==> src/rtl/sensor_image_window_pkg.sv <==
// Shared types and helpers for the sensor crop window: FSM encoding, stats counter
// width and the offset clamp used when the window position is latched.
package sensor_image_pkg;

  typedef enum logic [1:0] {
    S_WAIT  = 2'd0,
    S_FRAME = 2'd1,
    S_BLANK = 2'd2
  } win_state_e;

  localparam int FRAME_CNT_W = 16;

  // Keeps the window inside the source: offsets beyond lim snap to lim.
  function automatic int unsigned clamp_off(input int unsigned off, input int unsigned lim);
    if (off > lim) begin
      return lim;
    end else begin
      return off;
    end
  endfunction

endpackage

==> src/rtl/sensor_image_window_if.sv <==
// Video stream bundle (frame sync, line valid, pixel) shared by the capture side
// and the frame-writer side of the crop window.
interface sensor_image_window_if #(
  parameter int DATA_W = 8
) ();
  logic              vsync;
  logic              href;
  logic [DATA_W-1:0] data;

  modport master (output vsync, href, data);
  modport slave  (input  vsync, href, data);
endinterface

==> src/rtl/sensor_image_window_sync_edge_detect.sv <==
// One-cycle rise/fall pulses of a level, taken against its registered previous value.
// The history register always follows the input, so a level already present at reset release is not an edge.
module sync_edge_detect (
  input  logic clk,
  input  logic sig_i,
  output logic rise_o,
  output logic fall_o
);

  logic sig_q;

  // Previous-cycle copy of the monitored level.
  always_ff @(posedge clk) begin
    sig_q <= sig_i;
  end

  assign rise_o = sig_i & ~sig_q;
  assign fall_o = ~sig_i & sig_q;

endmodule

==> src/rtl/sensor_image_window.sv <==
// Runtime-positioned crop window on the sensor stream, 1-cycle registered latency.
// Macro SENSOR_WINDOW_STATS_EN adds frame_cnt / short_err; otherwise both are tied 0.
module sensor_image_window
  import sensor_image_pkg::*;
#(
  parameter int DATA_W    = 8,
  parameter int SRC_H     = 1280,
  parameter int SRC_V     = 720,
  parameter int TGT_H     = 1024,
  parameter int TGT_V     = 600,
  parameter int VSYNC_POL = 1
) (
  input  logic                     clk,
  input  logic                     rst_n,
  input  logic [$clog2(SRC_H)-1:0] x_off,
  input  logic [$clog2(SRC_V)-1:0] y_off,
  sensor_image_window_if.slave     vid_in,
  sensor_image_window_if.master    vid_out,
  output logic [FRAME_CNT_W-1:0]   frame_cnt,
  output logic                     short_err
);

  localparam int XO_W   = $clog2(SRC_H);
  localparam int YO_W   = $clog2(SRC_V);
  localparam int PIX_W  = $clog2(SRC_H + 1);
  localparam int LIN_W  = $clog2(SRC_V + 1);
  localparam int XO_MAX = SRC_H - TGT_H;
  localparam int YO_MAX = SRC_V - TGT_V;
  localparam logic VS_ACT  = (VSYNC_POL != 0) ? 1'b1 : 1'b0;
  localparam logic VS_IDLE = (VSYNC_POL != 0) ? 1'b0 : 1'b1;

  win_state_e        state_q, state_d;
  logic [PIX_W-1:0]  pix_cnt_q, pix_cnt_d;
  logic [LIN_W-1:0]  line_cnt_q, line_cnt_d;
  logic [XO_W-1:0]   xo_q, xo_d;
  logic [YO_W-1:0]   yo_q, yo_d;
  logic              out_vsync_q, out_vsync_d;
  logic              out_href_q, out_href_d;
  logic [DATA_W-1:0] out_data_q, out_data_d;

  logic vs_act_s, fs_s, fe_s, le_s, href_rise_unused_s;
  logic pix_in_s, line_in_s;

  assign vs_act_s = (vid_in.vsync == VS_ACT);

  sync_edge_detect u_vs_edge (
    .clk    (clk),
    .sig_i  (vs_act_s),
    .rise_o (fs_s),
    .fall_o (fe_s)
  );

  sync_edge_detect u_href_edge (
    .clk    (clk),
    .sig_i  (vid_in.href),
    .rise_o (href_rise_unused_s),
    .fall_o (le_s)
  );

  assign pix_in_s  = (32'(pix_cnt_q) >= 32'(xo_q)) &&
                     (32'(pix_cnt_q) < (32'(xo_q) + 32'(TGT_H)));
  assign line_in_s = (32'(line_cnt_q) >= 32'(yo_q)) &&
                     (32'(line_cnt_q) < (32'(yo_q) + 32'(TGT_V)));

  // Frame state: output is only ungated between a seen frame start and its end.
  always_comb begin
    state_d = state_q;
    case (state_q)
      S_WAIT:  if (fs_s) state_d = S_FRAME; else state_d = S_WAIT;
      S_FRAME: if (fe_s) state_d = S_BLANK; else state_d = S_FRAME;
      S_BLANK: if (fs_s) state_d = S_FRAME; else state_d = S_BLANK;
      default: state_d = S_WAIT;
    endcase
  end

  // FSM state register.
  always_ff @(posedge clk) begin
    if (!rst_n) begin
      state_q <= S_WAIT;
    end else begin
      state_q <= state_d;
    end
  end

  // Position counters and per-frame offset latch; frame start outranks line end.
  always_comb begin
    pix_cnt_d  = pix_cnt_q;
    line_cnt_d = line_cnt_q;
    xo_d       = xo_q;
    yo_d       = yo_q;
    if (fs_s) begin
      pix_cnt_d  = {PIX_W{1'b0}};
      line_cnt_d = {LIN_W{1'b0}};
      xo_d       = XO_W'(clamp_off(32'(x_off), 32'(XO_MAX)));
      yo_d       = YO_W'(clamp_off(32'(y_off), 32'(YO_MAX)));
    end else begin
      if (le_s) begin
        pix_cnt_d = {PIX_W{1'b0}};
      end else if (vid_in.href && (pix_cnt_q < PIX_W'(SRC_H))) begin
        pix_cnt_d = pix_cnt_q + {{(PIX_W-1){1'b0}}, 1'b1};
      end else begin
        pix_cnt_d = pix_cnt_q;
      end
      if (le_s && (line_cnt_q < LIN_W'(SRC_V))) begin
        line_cnt_d = line_cnt_q + {{(LIN_W-1){1'b0}}, 1'b1};
      end else begin
        line_cnt_d = line_cnt_q;
      end
    end
  end

  // Output stage; vsync follows the next state so it rises together with the frame it opens.
  always_comb begin
    out_href_d  = (state_q == S_FRAME) && vid_in.href && pix_in_s && line_in_s;
    out_data_d  = {DATA_W{1'b0}};
    out_vsync_d = VS_IDLE;
    if (out_href_d) begin
      out_data_d = vid_in.data;
    end else begin
      out_data_d = {DATA_W{1'b0}};
    end
    if (state_d == S_WAIT) begin
      out_vsync_d = VS_IDLE;
    end else begin
      out_vsync_d = vid_in.vsync;
    end
  end

  // Datapath registers.
  always_ff @(posedge clk) begin
    if (!rst_n) begin
      pix_cnt_q   <= {PIX_W{1'b0}};
      line_cnt_q  <= {LIN_W{1'b0}};
      xo_q        <= {XO_W{1'b0}};
      yo_q        <= {YO_W{1'b0}};
      out_vsync_q <= VS_IDLE;
      out_href_q  <= 1'b0;
      out_data_q  <= {DATA_W{1'b0}};
    end else begin
      pix_cnt_q   <= pix_cnt_d;
      line_cnt_q  <= line_cnt_d;
      xo_q        <= xo_d;
      yo_q        <= yo_d;
      out_vsync_q <= out_vsync_d;
      out_href_q  <= out_href_d;
      out_data_q  <= out_data_d;
    end
  end

  assign vid_out.vsync = out_vsync_q;
  assign vid_out.href  = out_href_q;
  assign vid_out.data  = out_data_q;

`ifdef SENSOR_WINDOW_STATS_EN
  logic [FRAME_CNT_W-1:0] frame_cnt_q, frame_cnt_d;
  logic                   short_err_q, short_err_d;
  logic                   short_line_q, short_line_d;
  logic                   frame_end_s, line_short_s;
  logic [31:0]            lines_seen_s;

  assign frame_end_s  = fe_s && (state_q == S_FRAME);
  assign line_short_s = le_s && (32'(pix_cnt_q) < (32'(xo_q) + 32'(TGT_H)));
  // A line ending in the same cycle as the frame still counts toward the frame.
  assign lines_seen_s = 32'(line_cnt_q) + 32'(le_s);

  // Frame counter and short-frame detection.
  always_comb begin
    frame_cnt_d  = frame_cnt_q;
    short_line_d = short_line_q;
    short_err_d  = 1'b0;
    if (fs_s) begin
      short_line_d = 1'b0;
    end else if (line_short_s) begin
      short_line_d = 1'b1;
    end else begin
      short_line_d = short_line_q;
    end
    if (frame_end_s) begin
      frame_cnt_d = frame_cnt_q + {{(FRAME_CNT_W-1){1'b0}}, 1'b1};
      short_err_d = (lines_seen_s < (32'(yo_q) + 32'(TGT_V))) || short_line_q || line_short_s;
    end else begin
      frame_cnt_d = frame_cnt_q;
      short_err_d = 1'b0;
    end
  end

  // Statistics registers.
  always_ff @(posedge clk) begin
    if (!rst_n) begin
      frame_cnt_q  <= {FRAME_CNT_W{1'b0}};
      short_err_q  <= 1'b0;
      short_line_q <= 1'b0;
    end else begin
      frame_cnt_q  <= frame_cnt_d;
      short_err_q  <= short_err_d;
      short_line_q <= short_line_d;
    end
  end

  assign frame_cnt = frame_cnt_q;
  assign short_err = short_err_q;
`else
  assign frame_cnt = {FRAME_CNT_W{1'b0}};
  assign short_err = 1'b0;
`endif

endmodule

==> src/flat_wrapper.sv <==
// flat-port wrapper written by rule: the top's interface ports become plain ports
module sensor_image_window_flat import sensor_image_pkg::*;
#(
  parameter int DATA_W    = 8,
  parameter int SRC_H     = 1280,
  parameter int SRC_V     = 720,
  parameter int TGT_H     = 1024,
  parameter int TGT_V     = 600,
  parameter int VSYNC_POL = 1
)
  (clk, rst_n, x_off, y_off, frame_cnt, short_err, vid_in_vsync, vid_in_href, vid_in_data, vid_out_vsync, vid_out_href, vid_out_data);
  sensor_image_window_if #(.DATA_W(DATA_W)) vid_in_i ();
  sensor_image_window_if #(.DATA_W(DATA_W)) vid_out_i ();
  input  logic clk;
  input  logic rst_n;
  input  logic [$clog2(SRC_H)-1:0] x_off;
  input  logic [$clog2(SRC_V)-1:0] y_off;
  output logic [FRAME_CNT_W-1:0] frame_cnt;
  output logic short_err;
  input wire logic [$bits(vid_in_i.vsync)-1:0] vid_in_vsync;
  input wire logic [$bits(vid_in_i.href)-1:0] vid_in_href;
  input wire logic [$bits(vid_in_i.data)-1:0] vid_in_data;
  output wire logic [$bits(vid_out_i.vsync)-1:0] vid_out_vsync;
  output wire logic [$bits(vid_out_i.href)-1:0] vid_out_href;
  output wire logic [$bits(vid_out_i.data)-1:0] vid_out_data;
  assign vid_in_i.vsync = vid_in_vsync;
  assign vid_in_i.href = vid_in_href;
  assign vid_in_i.data = vid_in_data;
  assign vid_out_vsync = vid_out_i.vsync;
  assign vid_out_href = vid_out_i.href;
  assign vid_out_data = vid_out_i.data;
  sensor_image_window #(.DATA_W(DATA_W), .SRC_H(SRC_H), .SRC_V(SRC_V), .TGT_H(TGT_H), .TGT_V(TGT_V), .VSYNC_POL(VSYNC_POL)) u_core (.clk(clk), .rst_n(rst_n), .x_off(x_off), .y_off(y_off), .vid_in(vid_in_i), .vid_out(vid_out_i), .frame_cnt(frame_cnt), .short_err(short_err));
endmodule
==> config.mk <==
export PLATFORM = asap7
export DESIGN_NAME = sensor_image_window_flat
export DESIGN_NICKNAME = d
export VERILOG_FILES = /design/src/rtl/sensor_image_window_pkg.sv /design/src/rtl/sensor_image_window_if.sv /design/src/rtl/sensor_image_window_sync_edge_detect.sv /design/src/rtl/sensor_image_window.sv /design/src/flat_wrapper.sv
export SDC_FILE = /design/constraint.sdc
export NUM_CORES = 1
export LEC_CHECK = 0
export BUFFER_PORTS_ARGS = -buffer_cell BUFx2_ASAP7_75t_R
export CORE_MARGIN = 1
export CORE_UTILIZATION = 50
export CORNER = BC
export CTS_CLUSTER_SIZE = 10
export DETAILED_ROUTE_END_ITERATION = 8
export PLACE_DENSITY = 0.74
export SYNTH_ARGS = -nofsm -noshare
export SYNTH_HDL_FRONTEND = slang
export SYNTH_SLANG_ARGS = --single-unit
==> constraint.sdc <==
# times in ps, capacitances in fF
create_clock -name clk -period 402 [get_ports clk]
set_input_delay 20.1 -clock clk [delete_from_list [all_inputs] [get_ports clk]]
set_output_delay 20.1 -clock clk [all_outputs]
set_load 0.5 [all_outputs]
==> flow_summary.rst, run 1 <==
.. list-table::
   :header-rows: 1

   * - Metric
     - Value
   * - Run status
     - complete, no violations
   * - Number of buffers added for setup after CTS
     - 0
   * - Biggest area contributors in the synthesized netlist
     - DFFHQNx1_ASAP7_75t_R (39%), XNOR2x2_ASAP7_75t_R (5.0%), INVx1_ASAP7_75t_R (4.9%)
   * - Crit path DAT
     - 284 ps
   * - IO Pins
     - 60
   * - Sw power
     - 91.1 uW
   * - IR drop worst, VDD
     - 0.00266 V
   * - Worst slew pin tran
     - 110 ps
   * - Netlist area before placement
     - 38.4 um^2
   * - Input/output buffers
     - 42
   * - Worst hold-check path type
     - primary input to flip-flop
   * - Max frequency
     - 4010 MHz
   * - Sequential share of the synthesized area
     - 38.7%
   * - Setup Total Neg Slack
     - 0 ps
   * - Final-report max-slew violation count
     - 0
   * - Post-route worst hold slack
     - 3.02 ps
   * - Area of combinational cells with multiple inputs
     - 19.7 um^2
   * - Number of vias in the routed layout
     - 2840
   * - Sequential standard cell area
     - 14.9 um^2
   * - Number of failing setup endpoints in the final timing report
     - 0
   * - Layout area overhead
     - 21.0%
   * - Count of inserted antenna diode cells
     - 0
   * - Worst-path cell chain
     - AOI211x1, OA21x2, OR3x2, OR5x1, OR3x1, XNOR2x2, AND2x4
   * - Number of distinct standard cells referenced by the synthesized netlist
     - 37
   * - Die X-Extent
     - 10.8 um
   * - Total chip power
     - 372 uW
   * - Area of the placeable core
     - 75.1 um^2
   * - Yosys top cell area share
     - 38.7%
   * - Ratio of total power to cell area
     - 8000 nW/um^2
   * - Detailed Routing Iterations Pass 1
     - 3
   * - Length of routed M4 wiring
     - 73 um
   * - Clk Latency, worst-skew pair
     - 44 ps
   * - Hold Violations, Final
     - 0
   * - Height of the die
     - 10.8 um
   * - Dominant combinational cell family by area after synthesis
     - simple AND/OR/NAND/NOR gates
   * - Via count of the first global-routing pass
     - 2662
   * - Share of final-layout standard cells stronger than drive strength 1
     - 45.6%
   * - Max H-tree Level
     - 2
   * - Slew Limit Headroom
     - 65.6%
   * - Share of the cycle needed by the critical path after routing
     - 62.0%
   * - Largest buffer count on any clock path
     - 2
   * - Initial detailed-routing violation count
     - 74
   * - Root buf cell
     - BUFx2_ASAP7_75t_R
   * - Clk sink count
     - 51
   * - Post-synthesis xor/xnor area fraction
     - 6.26%
   * - Switching part of the total
     - 24.5%
   * - Final critical-path required period
     - 249 ps
   * - Routability-driven placement congestion ratio
     - 0.529
   * - Remaining antenna violation count
     - 0
   * - Row count
     - 32
   * - GRT Overall Usage
     - 7.31%
   * - Dominant cell type by area after synthesis
     - DFFHQNx1_ASAP7_75t_R
   * - Remaining global-route overflow
     - 0
   * - Max FO, Critical Path
     - 10
   * - Count of nets after finishing
     - 418
   * - Register-to-register setup slack
     - 153 ps
   * - Worst Hold Path EP
     - u_core.vid_out.vsync
   * - Cells resized by post-CTS repair
     - 0
   * - Synthesized flop and latch total
     - 51
   * - Main synth FF type
     - DFFHQNx1_ASAP7_75t_R
   * - Global-route wire length before repair
     - 1110 um
   * - Area share of and/or/nand/nor cells after synthesis
     - 23.5%
   * - Classification of the worst setup path
     - flip-flop to flip-flop
   * - Fraction of synthesis flops using an asynchronous set or reset pin
     - 0%
   * - CP peak stage delay
     - 65 ps
   * - M3 wire len
     - 307 um
   * - Number of max-cap violations
     - 0
   * - Clock tree from TritonCTS
     - done
   * - Vias per cell
     - 6.31
   * - Startpoint of the most critical hold path
     - vid_in_vsync
   * - Combinational share of power
     - 14.0%
   * - Internal power summed over all cells
     - 281 uW
   * - Largest net degree at the start of global routing
     - 22
   * - Detailed Place HPWL
     - 490 um
   * - Category of the worst setup path launch point
     - flip-flop
   * - Total length of routed wires
     - 670 um
   * - Endpoint type of the worst setup path
     - flip-flop
   * - Share of power burned in registers
     - 53.4%
   * - Complex-gate fraction of the synthesized area
     - 19.2%
   * - Worst reg2reg path startpoint
     - u_core.line_cnt_q[4]
   * - Filler cell count in the final layout
     - 388
   * - Static leakage power
     - 29.4 nW
   * - Clock Pin Slew Worst Setup and Hold Paths
     - 37 ps
   * - Setup clock skew after layout
     - 5.55 ps
   * - WHS Path Cells
     - 3
   * - Sum of routed wire segments on M2
     - 259 um
   * - Number of DRC violations after detailed routing
     - 0
   * - Total CTS buffers
     - 5
   * - Post-Synthesis Cells
     - 299
   * - Required time at the worst-slack endpoint
     - 437 ps
   * - Number of hold buffers added after CTS
     - 46
   * - Floorplan die area
     - 116 um^2
   * - Number of cells on the worst reg-to-reg path
     - 7
   * - Clock share of power
     - 32.6%
   * - Slowest CP cell
     - DFFHQNx1_ASAP7_75t_R
   * - Unrepaired setup endpoints after global routing
     - false
   * - Average wire per standard cell
     - 1.49 um
   * - Reg2Reg Capture Point
     - u_core.line_cnt_q[8]
   * - Post-synthesis share of cell area spent on full adders, half adders and majority gates
     - 2.39%
   * - Per-instance average area after synthesis
     - 0.128 um^2
   * - Initial cell density of the core
     - 51.1%
   * - YS warnings
     - 1
-- cell usage after synthesis (2+ instances only) --
| master | instances |
|---|---|
| AOI21x1_ASAP7_75t_R | 3 |
| XOR2x2_ASAP7_75t_R | 3 |
| AND4x1_ASAP7_75t_R | 5 |
| AO221x1_ASAP7_75t_R | 4 |
| DFFHQNx1_ASAP7_75t_R | 51 |
| OR3x2_ASAP7_75t_R | 3 |
| INVx1_ASAP7_75t_R | 43 |
| OR4x1_ASAP7_75t_R | 5 |
| AO32x1_ASAP7_75t_R | 11 |
| XNOR2x2_ASAP7_75t_R | 12 |
| AND2x2_ASAP7_75t_R | 18 |
| BUFx2_ASAP7_75t_R | 22 |
| AND5x1_ASAP7_75t_R | 8 |
| AO22x1_ASAP7_75t_R | 2 |
| MAJx2_ASAP7_75t_R | 7 |
| NAND2x1_ASAP7_75t_R | 16 |
| OA211x2_ASAP7_75t_R | 9 |
| OR5x1_ASAP7_75t_R | 4 |
| OA22x2_ASAP7_75t_R | 3 |
| OA21x2_ASAP7_75t_R | 10 |
| NOR2x1_ASAP7_75t_R | 4 |
| AND3x1_ASAP7_75t_R | 15 |
| OAI21x1_ASAP7_75t_R | 6 |
| BUFx3_ASAP7_75t_R | 2 |
| OR3x1_ASAP7_75t_R | 6 |
| OR2x2_ASAP7_75t_R | 10 |
| AO21x1_ASAP7_75t_R | 7 |
-- layout make-up --
cell class | count | share of cell area (%)
Multi-Input combinational cell | 179 | 42.4
Sequential cell | 51 | 32.0
Timing Repair Buffer | 88 | 13.8
Inverter | 43 | 4.05
Tap cell | 64 | 4.02
Clock buffer | 7 | 1.88
Tie cell | 17 | 1.60
Clock inverter | 1 | 0.251
-- how the worst max path moves through the flow --
stage	startpoint	endpoint	slack, ps	depth (start not counted)
after floorplan	u_core.pix_cnt_q[9]	u_core.pix_cnt_q[8]	165	7
after global placement	u_core.line_cnt_q[4]	u_core.line_cnt_q[8]	158	7
after detailed placement	u_core.line_cnt_q[4]	u_core.line_cnt_q[8]	154	7
after CTS	u_core.line_cnt_q[4]	u_core.line_cnt_q[8]	154	7
after global routing	u_core.line_cnt_q[4]	u_core.line_cnt_q[8]	147	7
final	u_core.line_cnt_q[4]	u_core.line_cnt_q[8]	153	7
-- cells in the final DEF (no fill, tap or decap), drive strengths merged --
cell type	n
OR3	9
OAI21	6
BUF	95
NOR2	4
AOI221	1
AND2	19
OA211	9
AO21	8
MAJ	7
OAI22	1
TIELO	17
OR5	4
AOI211	1
OA31	1
OR4	5
DFFHQN	51
AND3	16
AO211	1
NAND2	16
AO32	11
OR2	10
XOR2	3
OA22	3
AO221	4
OA21	10
AOI21	3
INV	44
AO22	2
AND5	8
XNOR2	12
AND4	5
-- logic make-up (layout without fill, tap and decap cells) --
logic type,after synthesis,count (layout)
other cells,1,17
xor+xnor,15,15
flops,51,51
buf+inv,68,139
compound gates,61,61
fa+ha+maj,7,7
simple gates,96,96
-- metrics by stage --
stage / instance area (um^2) / instances / utilization (%) / worst slack, ps
6_report: 46.5 / 450 / 61.9 / 153
3_3_place_gp: 42.1 / 396 / 56.1 / 158
2_1_floorplan: 39.1 / 315 / - / 165
3_5_place_dp: 42.1 / 396 / 56.1 / 154
4_1_cts: 46.5 / 450 / 61.9 / 154
5_1_grt: 46.5 / 450 / 61.9 / 147
-- layer usage --
metal | GRT usage, % | part of all wire [%] | up-vias
M1 | - | - | 1181
M2 | 15.9 | 39 | 1486
M3 | 14.3 | 46 | 147
M4 | 3.19 | 11 | 26
M5 | 2.39 | 4.3 | 0
M6 | 0 | 0 | 0
M7 | 0 | 0 | -
-- power groups by stage --
stage          combinational, mW  sequential, mW  clock (mW)
5_1_grt                   0.0545           0.199       0.126
6_report                  0.0520           0.198       0.121
3_5_place_dp              0.0419           0.206           0
3_3_place_gp              0.0418           0.206           0
2_1_floorplan             0.0347           0.205           0
4_1_cts                   0.0517           0.198       0.122
-- flip-flops by register name, indices dropped and copies added, names as in the netlist --
| register | flops |
|---|---|
| u_core.u_vs_edge.sig_q | 1 |
| u_core.pix_cnt_q | 11 |
| u_core.u_href_edge.sig_q | 1 |
| u_core.yo_q | 7 |
| u_core.xo_q | 9 |
| u_core.state_q | 2 |
| u_core.vid_out.vsync | 1 |
| u_core.line_cnt_q | 10 |
| u_core.vid_out.href | 1 |
| u_core.vid_out.data | 8 |
-- critical path, delay by kind of cell, from the launching register on --
kind | cells | cell delay [ps]
XOR/XNOR | 1 | 23
AND/OR/NAND/NOR | 4 | 113
AO/OA/AOI/OAI | 2 | 40
flip-flops | 1 | 65
(Power assumes the default switching activity.)
==> run 2, diff against run 1 <==
- PLACE_DENSITY: 0.74 -> 0.76
- clock period: 402 -> 210 ps (I/O delays scaled with it)
==> flow_summary.rst, run 2 (synthesis gave the netlist of run 1 again) <==
.. list-table::
   :header-rows: 1

   * - Metric
     - Value
   * - Run status
     - finished with violations
   * - Violations in the final reports
     - setup timing
   * - Count of nets after finishing
     - 477 (+14%)
   * - Crit path DAT
     - 251 ps (-33 ps)
   * - Worst slew pin tran
     - 51.7 ps (-58.3 ps)
   * - Detailed Routing Iterations Pass 1
     - 3 (unchanged)
   * - Placed cell count
     - 427 (+7.8%)
   * - Cells resized by post-CTS repair
     - 0 (unchanged)
   * - Final critical-path required period
     - 218 ps (-31.8 ps)
   * - Startpoint of the most critical hold path
     - y_off[1]
   * - Height of the die
     - 10.8 um (unchanged)
   * - Number of failing setup endpoints in the final timing report
     - 8 (+8)
   * - Vias per cell
     - 6.15 (-2.6%)
   * - Clock Pin Slew Worst Setup and Hold Paths
     - 36 ps (about the same)
   * - Category of the worst setup path launch point
     - flip-flop
   * - Share of the cycle needed by the critical path after routing
     - 104% (+42 points)
   * - Max H-tree Level
     - 2 (unchanged)
   * - Remaining global-route overflow
     - 0 (unchanged)
   * - Detailed Place HPWL
     - 522 um (+6.4%)
   * - Register with the highest flop count
     - u_core.pix_cnt_q
   * - WHS Path Cells
     - 4 (+1)
   * - Initial detailed-routing violation count
     - 45 (-39%)
   * - Count of inserted antenna diode cells
     - 0 (unchanged)
   * - Classification of the worst setup path
     - flip-flop to flip-flop
   * - Flip-flop count of the largest register after layout
     - 11 (unchanged)
   * - Largest buffer count on any clock path
     - 2 (unchanged)
   * - Layout area overhead
     - 33.0%
   * - Reg2Reg Capture Point
     - u_core.vid_out.data[4]
   * - Setup clock skew after layout
     - 4.69 ps (-0.854 ps)
   * - Final-report max-slew violation count
     - 0 (unchanged)
   * - Clk sink count
     - 51 (unchanged)
   * - Commonest cells after routing, fill and taps aside
     - BUFx2_ASAP7_75t_R (117), DFFHQNx1_ASAP7_75t_R (51), INVx1_ASAP7_75t_R (43)
   * - Row count
     - 32 (unchanged)
   * - Global-route wire length before repair
     - 1260 um (+14%)
   * - Area of the placeable core
     - 75.1 um^2 (unchanged)
   * - Worst Hold Path EP
     - u_core.yo_q[1]
   * - Unrepaired setup endpoints after global routing
     - true
   * - Endpoint type of the worst setup path
     - flip-flop
   * - Total CTS buffers
     - 5 (unchanged)
   * - Average wire per standard cell
     - 1.54 um (+3.3%)
   * - Via count of the first global-routing pass
     - 2982 (+12%)
   * - Worst reg2reg path startpoint
     - u_core.pix_cnt_q[5]
   * - IR drop worst, VDD
     - 0.00431 V (+62%)
   * - Ratio of total power to cell area
     - 13200 nW/um^2 (+65%)
   * - Leading cell type in the layout, fill and taps excluded
     - BUFx2_ASAP7_75t_R
   * - Number of vias in the routed layout
     - 3128 (+10%)
   * - Share of final-layout standard cells stronger than drive strength 1
     - 52.8% (+7.2 points)
   * - Max FO, Critical Path
     - 5 (-5)
   * - Required time at the worst-slack endpoint
     - 243 ps (-194 ps)
   * - Floorplan die area
     - 116 um^2 (unchanged)
   * - Worst Slack Setup Final
     - -7.51 ps (-160 ps)
   * - Number of cells on the worst reg-to-reg path
     - 7 (unchanged)
   * - Input/output buffers
     - 42 (unchanged)
   * - Post-route worst hold slack
     - 1.84 ps (-1.19 ps)
   * - Clk Latency, worst-skew pair
     - 43 ps (about the same)
   * - Max frequency
     - 4600 MHz (+15%)
   * - Slew Limit Headroom
     - 83.9% (+18 points)
   * - Final Instance Area
     - 51.1 um^2 (+9.8%)
   * - Largest net degree at the start of global routing
     - 23 (+4.5%)
   * - Number of max-cap violations
     - 0 (unchanged)
   * - Total length of routed wires
     - 783 um (+17%)
   * - Die X-Extent
     - 10.8 um (unchanged)
   * - Initial cell density of the core
     - 51.1% (unchanged)
   * - IO Pins
     - 60 (unchanged)
   * - Remaining antenna violation count
     - 0 (unchanged)
   * - Routability-driven placement congestion ratio
     - 0.537 (+1.5%)
   * - GRT Overall Usage
     - 8.43% (+1.1 points)
   * - Placement Cell Area
     - 44.9 um^2 (+6.5%)
   * - Hold Violations, Final
     - 0 (unchanged)
   * - Static leakage power
     - 35.1 nW (+19%)
   * - Post-layout instance count excluding filler cells
     - 509 (+13%)
   * - Number of DRC violations after detailed routing
     - 0 (unchanged)
   * - Register-to-register setup slack
     - -8 ps (-160 ps)
   * - Clock tree from TritonCTS
     - done
   * - Worst hold-check path type
     - primary input to flip-flop
   * - Regs by FF count
     - u_core.pix_cnt_q (11), u_core.line_cnt_q (10), u_core.xo_q (9)
   * - Root buf cell
     - BUFx2_ASAP7_75t_R
run 2: cell types whose count changed in the layout (fill, tap and decap cells not counted):
cell and delta:
AND4x2_ASAP7_75t_R +1, BUFx2_ASAP7_75t_R +23, INVx3_ASAP7_75t_R +1, BUFx24_ASAP7_75t_R -1, BUFx3_ASAP7_75t_R +33, BUFx4f_ASAP7_75t_R +1, OA22x2_ASAP7_75t_R +1
run 2: how the worst max path moves through the flow:
stage	slack, ps	endpoint	cells past startpoint	start
finish	-8	u_core.vid_out.data[4]	7	u_core.pix_cnt_q[5]
global route	-9	u_core.vid_out.data[2]	7	u_core.pix_cnt_q[5]
CTS	-4	u_core.vid_out.data[4]	7	u_core.pix_cnt_q[5]
detailed placement	-3	u_core.vid_out.data[4]	7	u_core.pix_cnt_q[5]
global placement	-0.5	u_core.vid_out.data[4]	7	u_core.pix_cnt_q[5]
floorplan	-22	u_core.pix_cnt_q[8]	7	u_core.pix_cnt_q[8]
run 2: stage by stage:
| step | power [mW] | TNS (ps) | utilization, % | setup WS [ps] |
|---|---|---|---|---|
| 2_1_floorplan | 0.460 | -86.5 | - | -22.0 |
| 3_3_place_gp | 0.477 | -3.25 | 59.7 | -0.502 |
| 3_5_place_dp | 0.478 | -18.0 | 59.7 | -2.50 |
| 4_1_cts | 0.671 | -15.3 | 67.5 | -3.72 |
| 5_1_grt | 0.687 | -69.6 | 68.0 | -9.37 |
| 6_report | 0.674 | -43.1 | 68.0 | -7.51 |
run 2: timing repair:
item                       4_1_cts  5_1_grt
cloned                           1        1
hold endpoints to repair        28        2
setup endpoints to repair        8       10
hold buffers                    68        2
setup buffers                    1        1
pin swaps                        2        4
run 2: area by class of cell:
class	count	area (um^2)
Sequential cell	51	14.9
Tie cell	17	0.744
Tap cell	64	1.87
Timing Repair Buffer	145	11.1
Fill cell	389	24.1
Clock inverter	2	0.190
Inverter	43	1.88
Multi-Input combinational cell	181	20.0
Clock buffer	6	0.481
run 2: per-layer routing:
metal  track usage, %  routed length [um]
M3               16.6                 370
M5               3.17                  37
M6                  0                   0
M4               3.05                  80
M2               18.5                 294
M7                  0                   0
run 2: worst max-delay path, cell delays in order, from the launching register on:
cell                  delay [ps]
DFFHQNx1_ASAP7_75t_R          52
INVx1_ASAP7_75t_R             13
NAND2x1_ASAP7_75t_R            9
AND4x1_ASAP7_75t_R            23
AND3x1_ASAP7_75t_R            18
AO221x1_ASAP7_75t_R           25
AND4x2_ASAP7_75t_R            33
AND5x1_ASAP7_75t_R            32
run 2: power breakdown:
part	switching [mW]	leakage [nW]	total (mW)	internal, mW
registers	0.00597	8.36	0.379	0.373
clock network	0.128	0.451	0.180	0.0522
logic	0.0492	26.3	0.115	0.0658
total	0.183	35.1	0.674	0.491
==> run 3, diff against run 2 <==
- CORE_UTILIZATION: 50 -> 35
- PLACE_DENSITY: 0.76 -> 0.57
==> flow_summary.rst, run 3 (synthesis gave the netlist of run 1 again) <==
.. list-table::
   :header-rows: 1

   * - Metric
     - Value
   * - Worst-path cell chain
     - XNOR2x2, AND4x1, AND3x1, AO221x1, AND4x2, AND5x1
   * - Initial cell density of the core
     - 35.9% (-15 points)
   * - Slew Limit Headroom
     - 83.5% (-0.35 points)
   * - Required time at the worst-slack endpoint
     - 244 ps (about the same)
   * - Clock Pin Slew Worst Setup and Hold Paths
     - 35 ps (about the same)
   * - Detailed Routing Iterations Pass 1
     - 4 (+1)
   * - Layout area overhead
     - 36.4%
   * - Height of the die
     - 12.5 um (+16%)
   * - Post-layout instance count excluding filler cells
     - 527 (+3.5%)
   * - Clk Latency, worst-skew pair
     - 43 ps (about the same)
   * - Run status
     - finished with violations
   * - Commonest cells after routing, fill and taps aside
     - BUFx2_ASAP7_75t_R (118), DFFHQNx1_ASAP7_75t_R (50), INVx1_ASAP7_75t_R (43)
   * - Global-route M2 utilization
     - 13.7% (-4.8 points)
   * - Hold Violations, Final
     - 0 (unchanged)
   * - Final-report max-slew violation count
     - 0 (unchanged)
   * - Root buf cell
     - BUFx2_ASAP7_75t_R
   * - M3 track utilization from global routing
     - 13.3% (-3.3 points)
   * - Grt peak-use layer
     - M2
   * - Final Instance Area
     - 52.4 um^2 (+2.6%)
   * - Via count of the first global-routing pass
     - 3038 (+1.9%)
   * - Number of DRC violations after detailed routing
     - 0 (unchanged)
   * - Setup clock skew after layout
     - 4.88 ps (+0.182 ps)
   * - Area of combinational cells with multiple inputs
     - 20.0 um^2 (+0.36%)
   * - Max frequency
     - 4760 MHz (+3.4%)
   * - Number of vias in the routed layout
     - 3093 (-1.1%)
   * - Violations in the final reports
     - setup timing
   * - Share of the cycle needed by the critical path after routing
     - 100% (-3.5 points)
   * - Area of the placeable core
     - 107 um^2 (+42%)
   * - Number of max-cap violations
     - 0 (unchanged)
   * - IO Pins
     - 60 (unchanged)
   * - Placement Cell Area
     - 45.3 um^2 (+0.97%)
   * - Post-route worst hold slack
     - 2.39 ps (+0.557 ps)
   * - Grt M4 use
     - 2.04% (-1.0 points)
   * - Setup Total Neg Slack
     - -0.749 ps (+42.3 ps)
   * - Placed cell count
     - 440 (+3.0%)
   * - Number of failing setup endpoints in the final timing report
     - 3 (-5)
   * - Worst slew pin tran
     - 52.8 ps (+1.11 ps)
   * - Max FO, Critical Path
     - 5 (unchanged)
   * - Clk sink count
     - 51 (unchanged)
   * - Ratio of total power to cell area
     - 14100 nW/um^2 (+6.6%)
   * - Routability-driven placement congestion ratio
     - 0.531 (-1.2%)
   * - Largest net degree at the start of global routing
     - 23 (unchanged)
   * - Input/output buffers
     - 42 (unchanged)
   * - Average wire per standard cell
     - 1.51 um (-1.6%)
   * - Die X-Extent
     - 12.5 um (+16%)
   * - Register with the highest flop count
     - u_core.pix_cnt_q
   * - Clock tree from TritonCTS
     - done
   * - IR drop worst, VDD
     - 0.00449 V (+4.1%)
   * - Count of nets after finishing
     - 483 (+1.3%)
   * - Clock share of power
     - 32.9% (+6.1 points)
   * - Classification of the worst setup path
     - flip-flop to flip-flop
   * - CP peak stage delay
     - 48 ps (-4 ps)
   * - Unrepaired setup endpoints after global routing
     - true
   * - Remaining antenna violation count
     - 0 (unchanged)
   * - Floorplan die area
     - 156 um^2 (+34%)
   * - Vias per cell
     - 5.87 (-4.5%)
   * - Regs by FF count
     - u_core.pix_cnt_q (11), u_core.line_cnt_q (10), u_core.xo_q (9)
   * - Largest buffer count on any clock path
     - 2 (unchanged)
   * - Detailed Place HPWL
     - 558 um (+6.9%)
   * - Filler cell count in the final layout
     - 548 (+41%)
   * - Count of inserted antenna diode cells
     - 0 (unchanged)
   * - Max H-tree Level
     - 2 (unchanged)
   * - Slowest CP cell
     - DFFHQNx1_ASAP7_75t_R
   * - Final critical-path required period
     - 210 ps (-7.25 ps)
   * - Internal power summed over all cells
     - 559 uW (+14%)
   * - Total CTS buffers
     - 5 (unchanged)
   * - Total length of routed wires
     - 798 um (+1.9%)
   * - Leading cell type in the layout, fill and taps excluded
     - BUFx2_ASAP7_75t_R
   * - Worst Slack Setup Final
     - -0.268 ps (+7.25 ps)
   * - Endpoint type of the worst setup path
     - flip-flop
   * - Global-route wire length before repair
     - 1300 um (+3.2%)
   * - Row count
     - 38 (+19%)
   * - Remaining global-route overflow
     - 0 (unchanged)
   * - Crit path DAT
     - 244 ps (-7 ps)
   * - Category of the worst setup path launch point
     - flip-flop
   * - GRT Overall Usage
     - 6.37% (-2.1 points)
   * - Static leakage power
     - 36.4 nW (+3.8%)
   * - Sw power
     - 179 uW (-2.5%)
   * - Flip-flop count of the largest register after layout
     - 11 (unchanged)
   * - Sequential standard cell area
     - 14.9 um^2 (about the same)
   * - Initial detailed-routing violation count
     - 78 (+73%)
   * - Combinational share of power
     - 15.7% (-1.4 points)
   * - Share of final-layout standard cells stronger than drive strength 1
     - 54.1% (+1.3 points)
   * - Share of power burned in registers
     - 51.4% (-4.8 points)
   * - Worst hold-check path type
     - primary input to flip-flop
   * - Switching part of the total
     - 24.2% (-3.0 points)
==> run 3: worst paths after layout <==
path | start | endpoint | slack (ps) | cells after the start
max | u_core.pix_cnt_q[4] | u_core.vid_out.data[4] | -0.3 | 6
min | y_off[2] | u_core.yo_q[2] | 2 | 4
max reg2reg | u_core.pix_cnt_q[4] | u_core.vid_out.data[4] | -0.3 | 6
min reg2reg | u_core.yo_q[0] | u_core.yo_q[0] | 48 | 2
==> run 3: per-layer routing <==
layer	up-vias	part of all wire [%]	wire length [um]
M1	1317	-	-
M2	1626	40	320
M3	117	49	395
M4	33	7.0	56
M5	0	3.3	26
M6	0	0	0
M7	-	0	0
==> run 3: final cells by class <==
class	instances	area share, %
tie cells	17	1.42
multi-input cells	181	38.3
repair buffers	151	22.1
clock buffers	8	1.98
well taps	76	4.23
inverters	43	3.59
flip-flops and latches	51	28.4
==> run 3: timing repair <==
item	CTS	global route
gates resized for setup	1	2
setup endpoints to repair	9	13
setup buffers	1	5
pin swaps	3	17
endpoints found under the hold margin	29	3
gates cloned	1	1
hold buffers	68	3
==> run 3: worst max-delay path, delay by kind of cell, from the launching register on <==
kind	cells	cell delay (ps)
and+or+nand+nor	4	104
DFF	1	48
AOI/OAI and AO/OA	1	25
xor gates and xnor gates	1	24
==> run 3: power groups by stage <==
stage               Clock (mW)  Combinational (mW)  Sequential [mW]
global placement             0              0.0862            0.393
CTS                      0.245               0.112            0.379
finish                   0.242               0.116            0.379
detailed placement           0              0.0864            0.393
global route             0.255               0.122            0.380
floorplan                    0              0.0665            0.393
==> run 3: metrics by stage <==
stage          setup slack [ps]  power, mW  util [%]
3_5_place_dp              -6.09      0.479      42.4
4_1_cts                  -0.210      0.736      48.2
2_1_floorplan             -22.0      0.460         -
5_1_grt                   -5.78      0.756      49.0
6_report                 -0.268      0.737      49.0
3_3_place_gp              -4.59      0.479      42.4
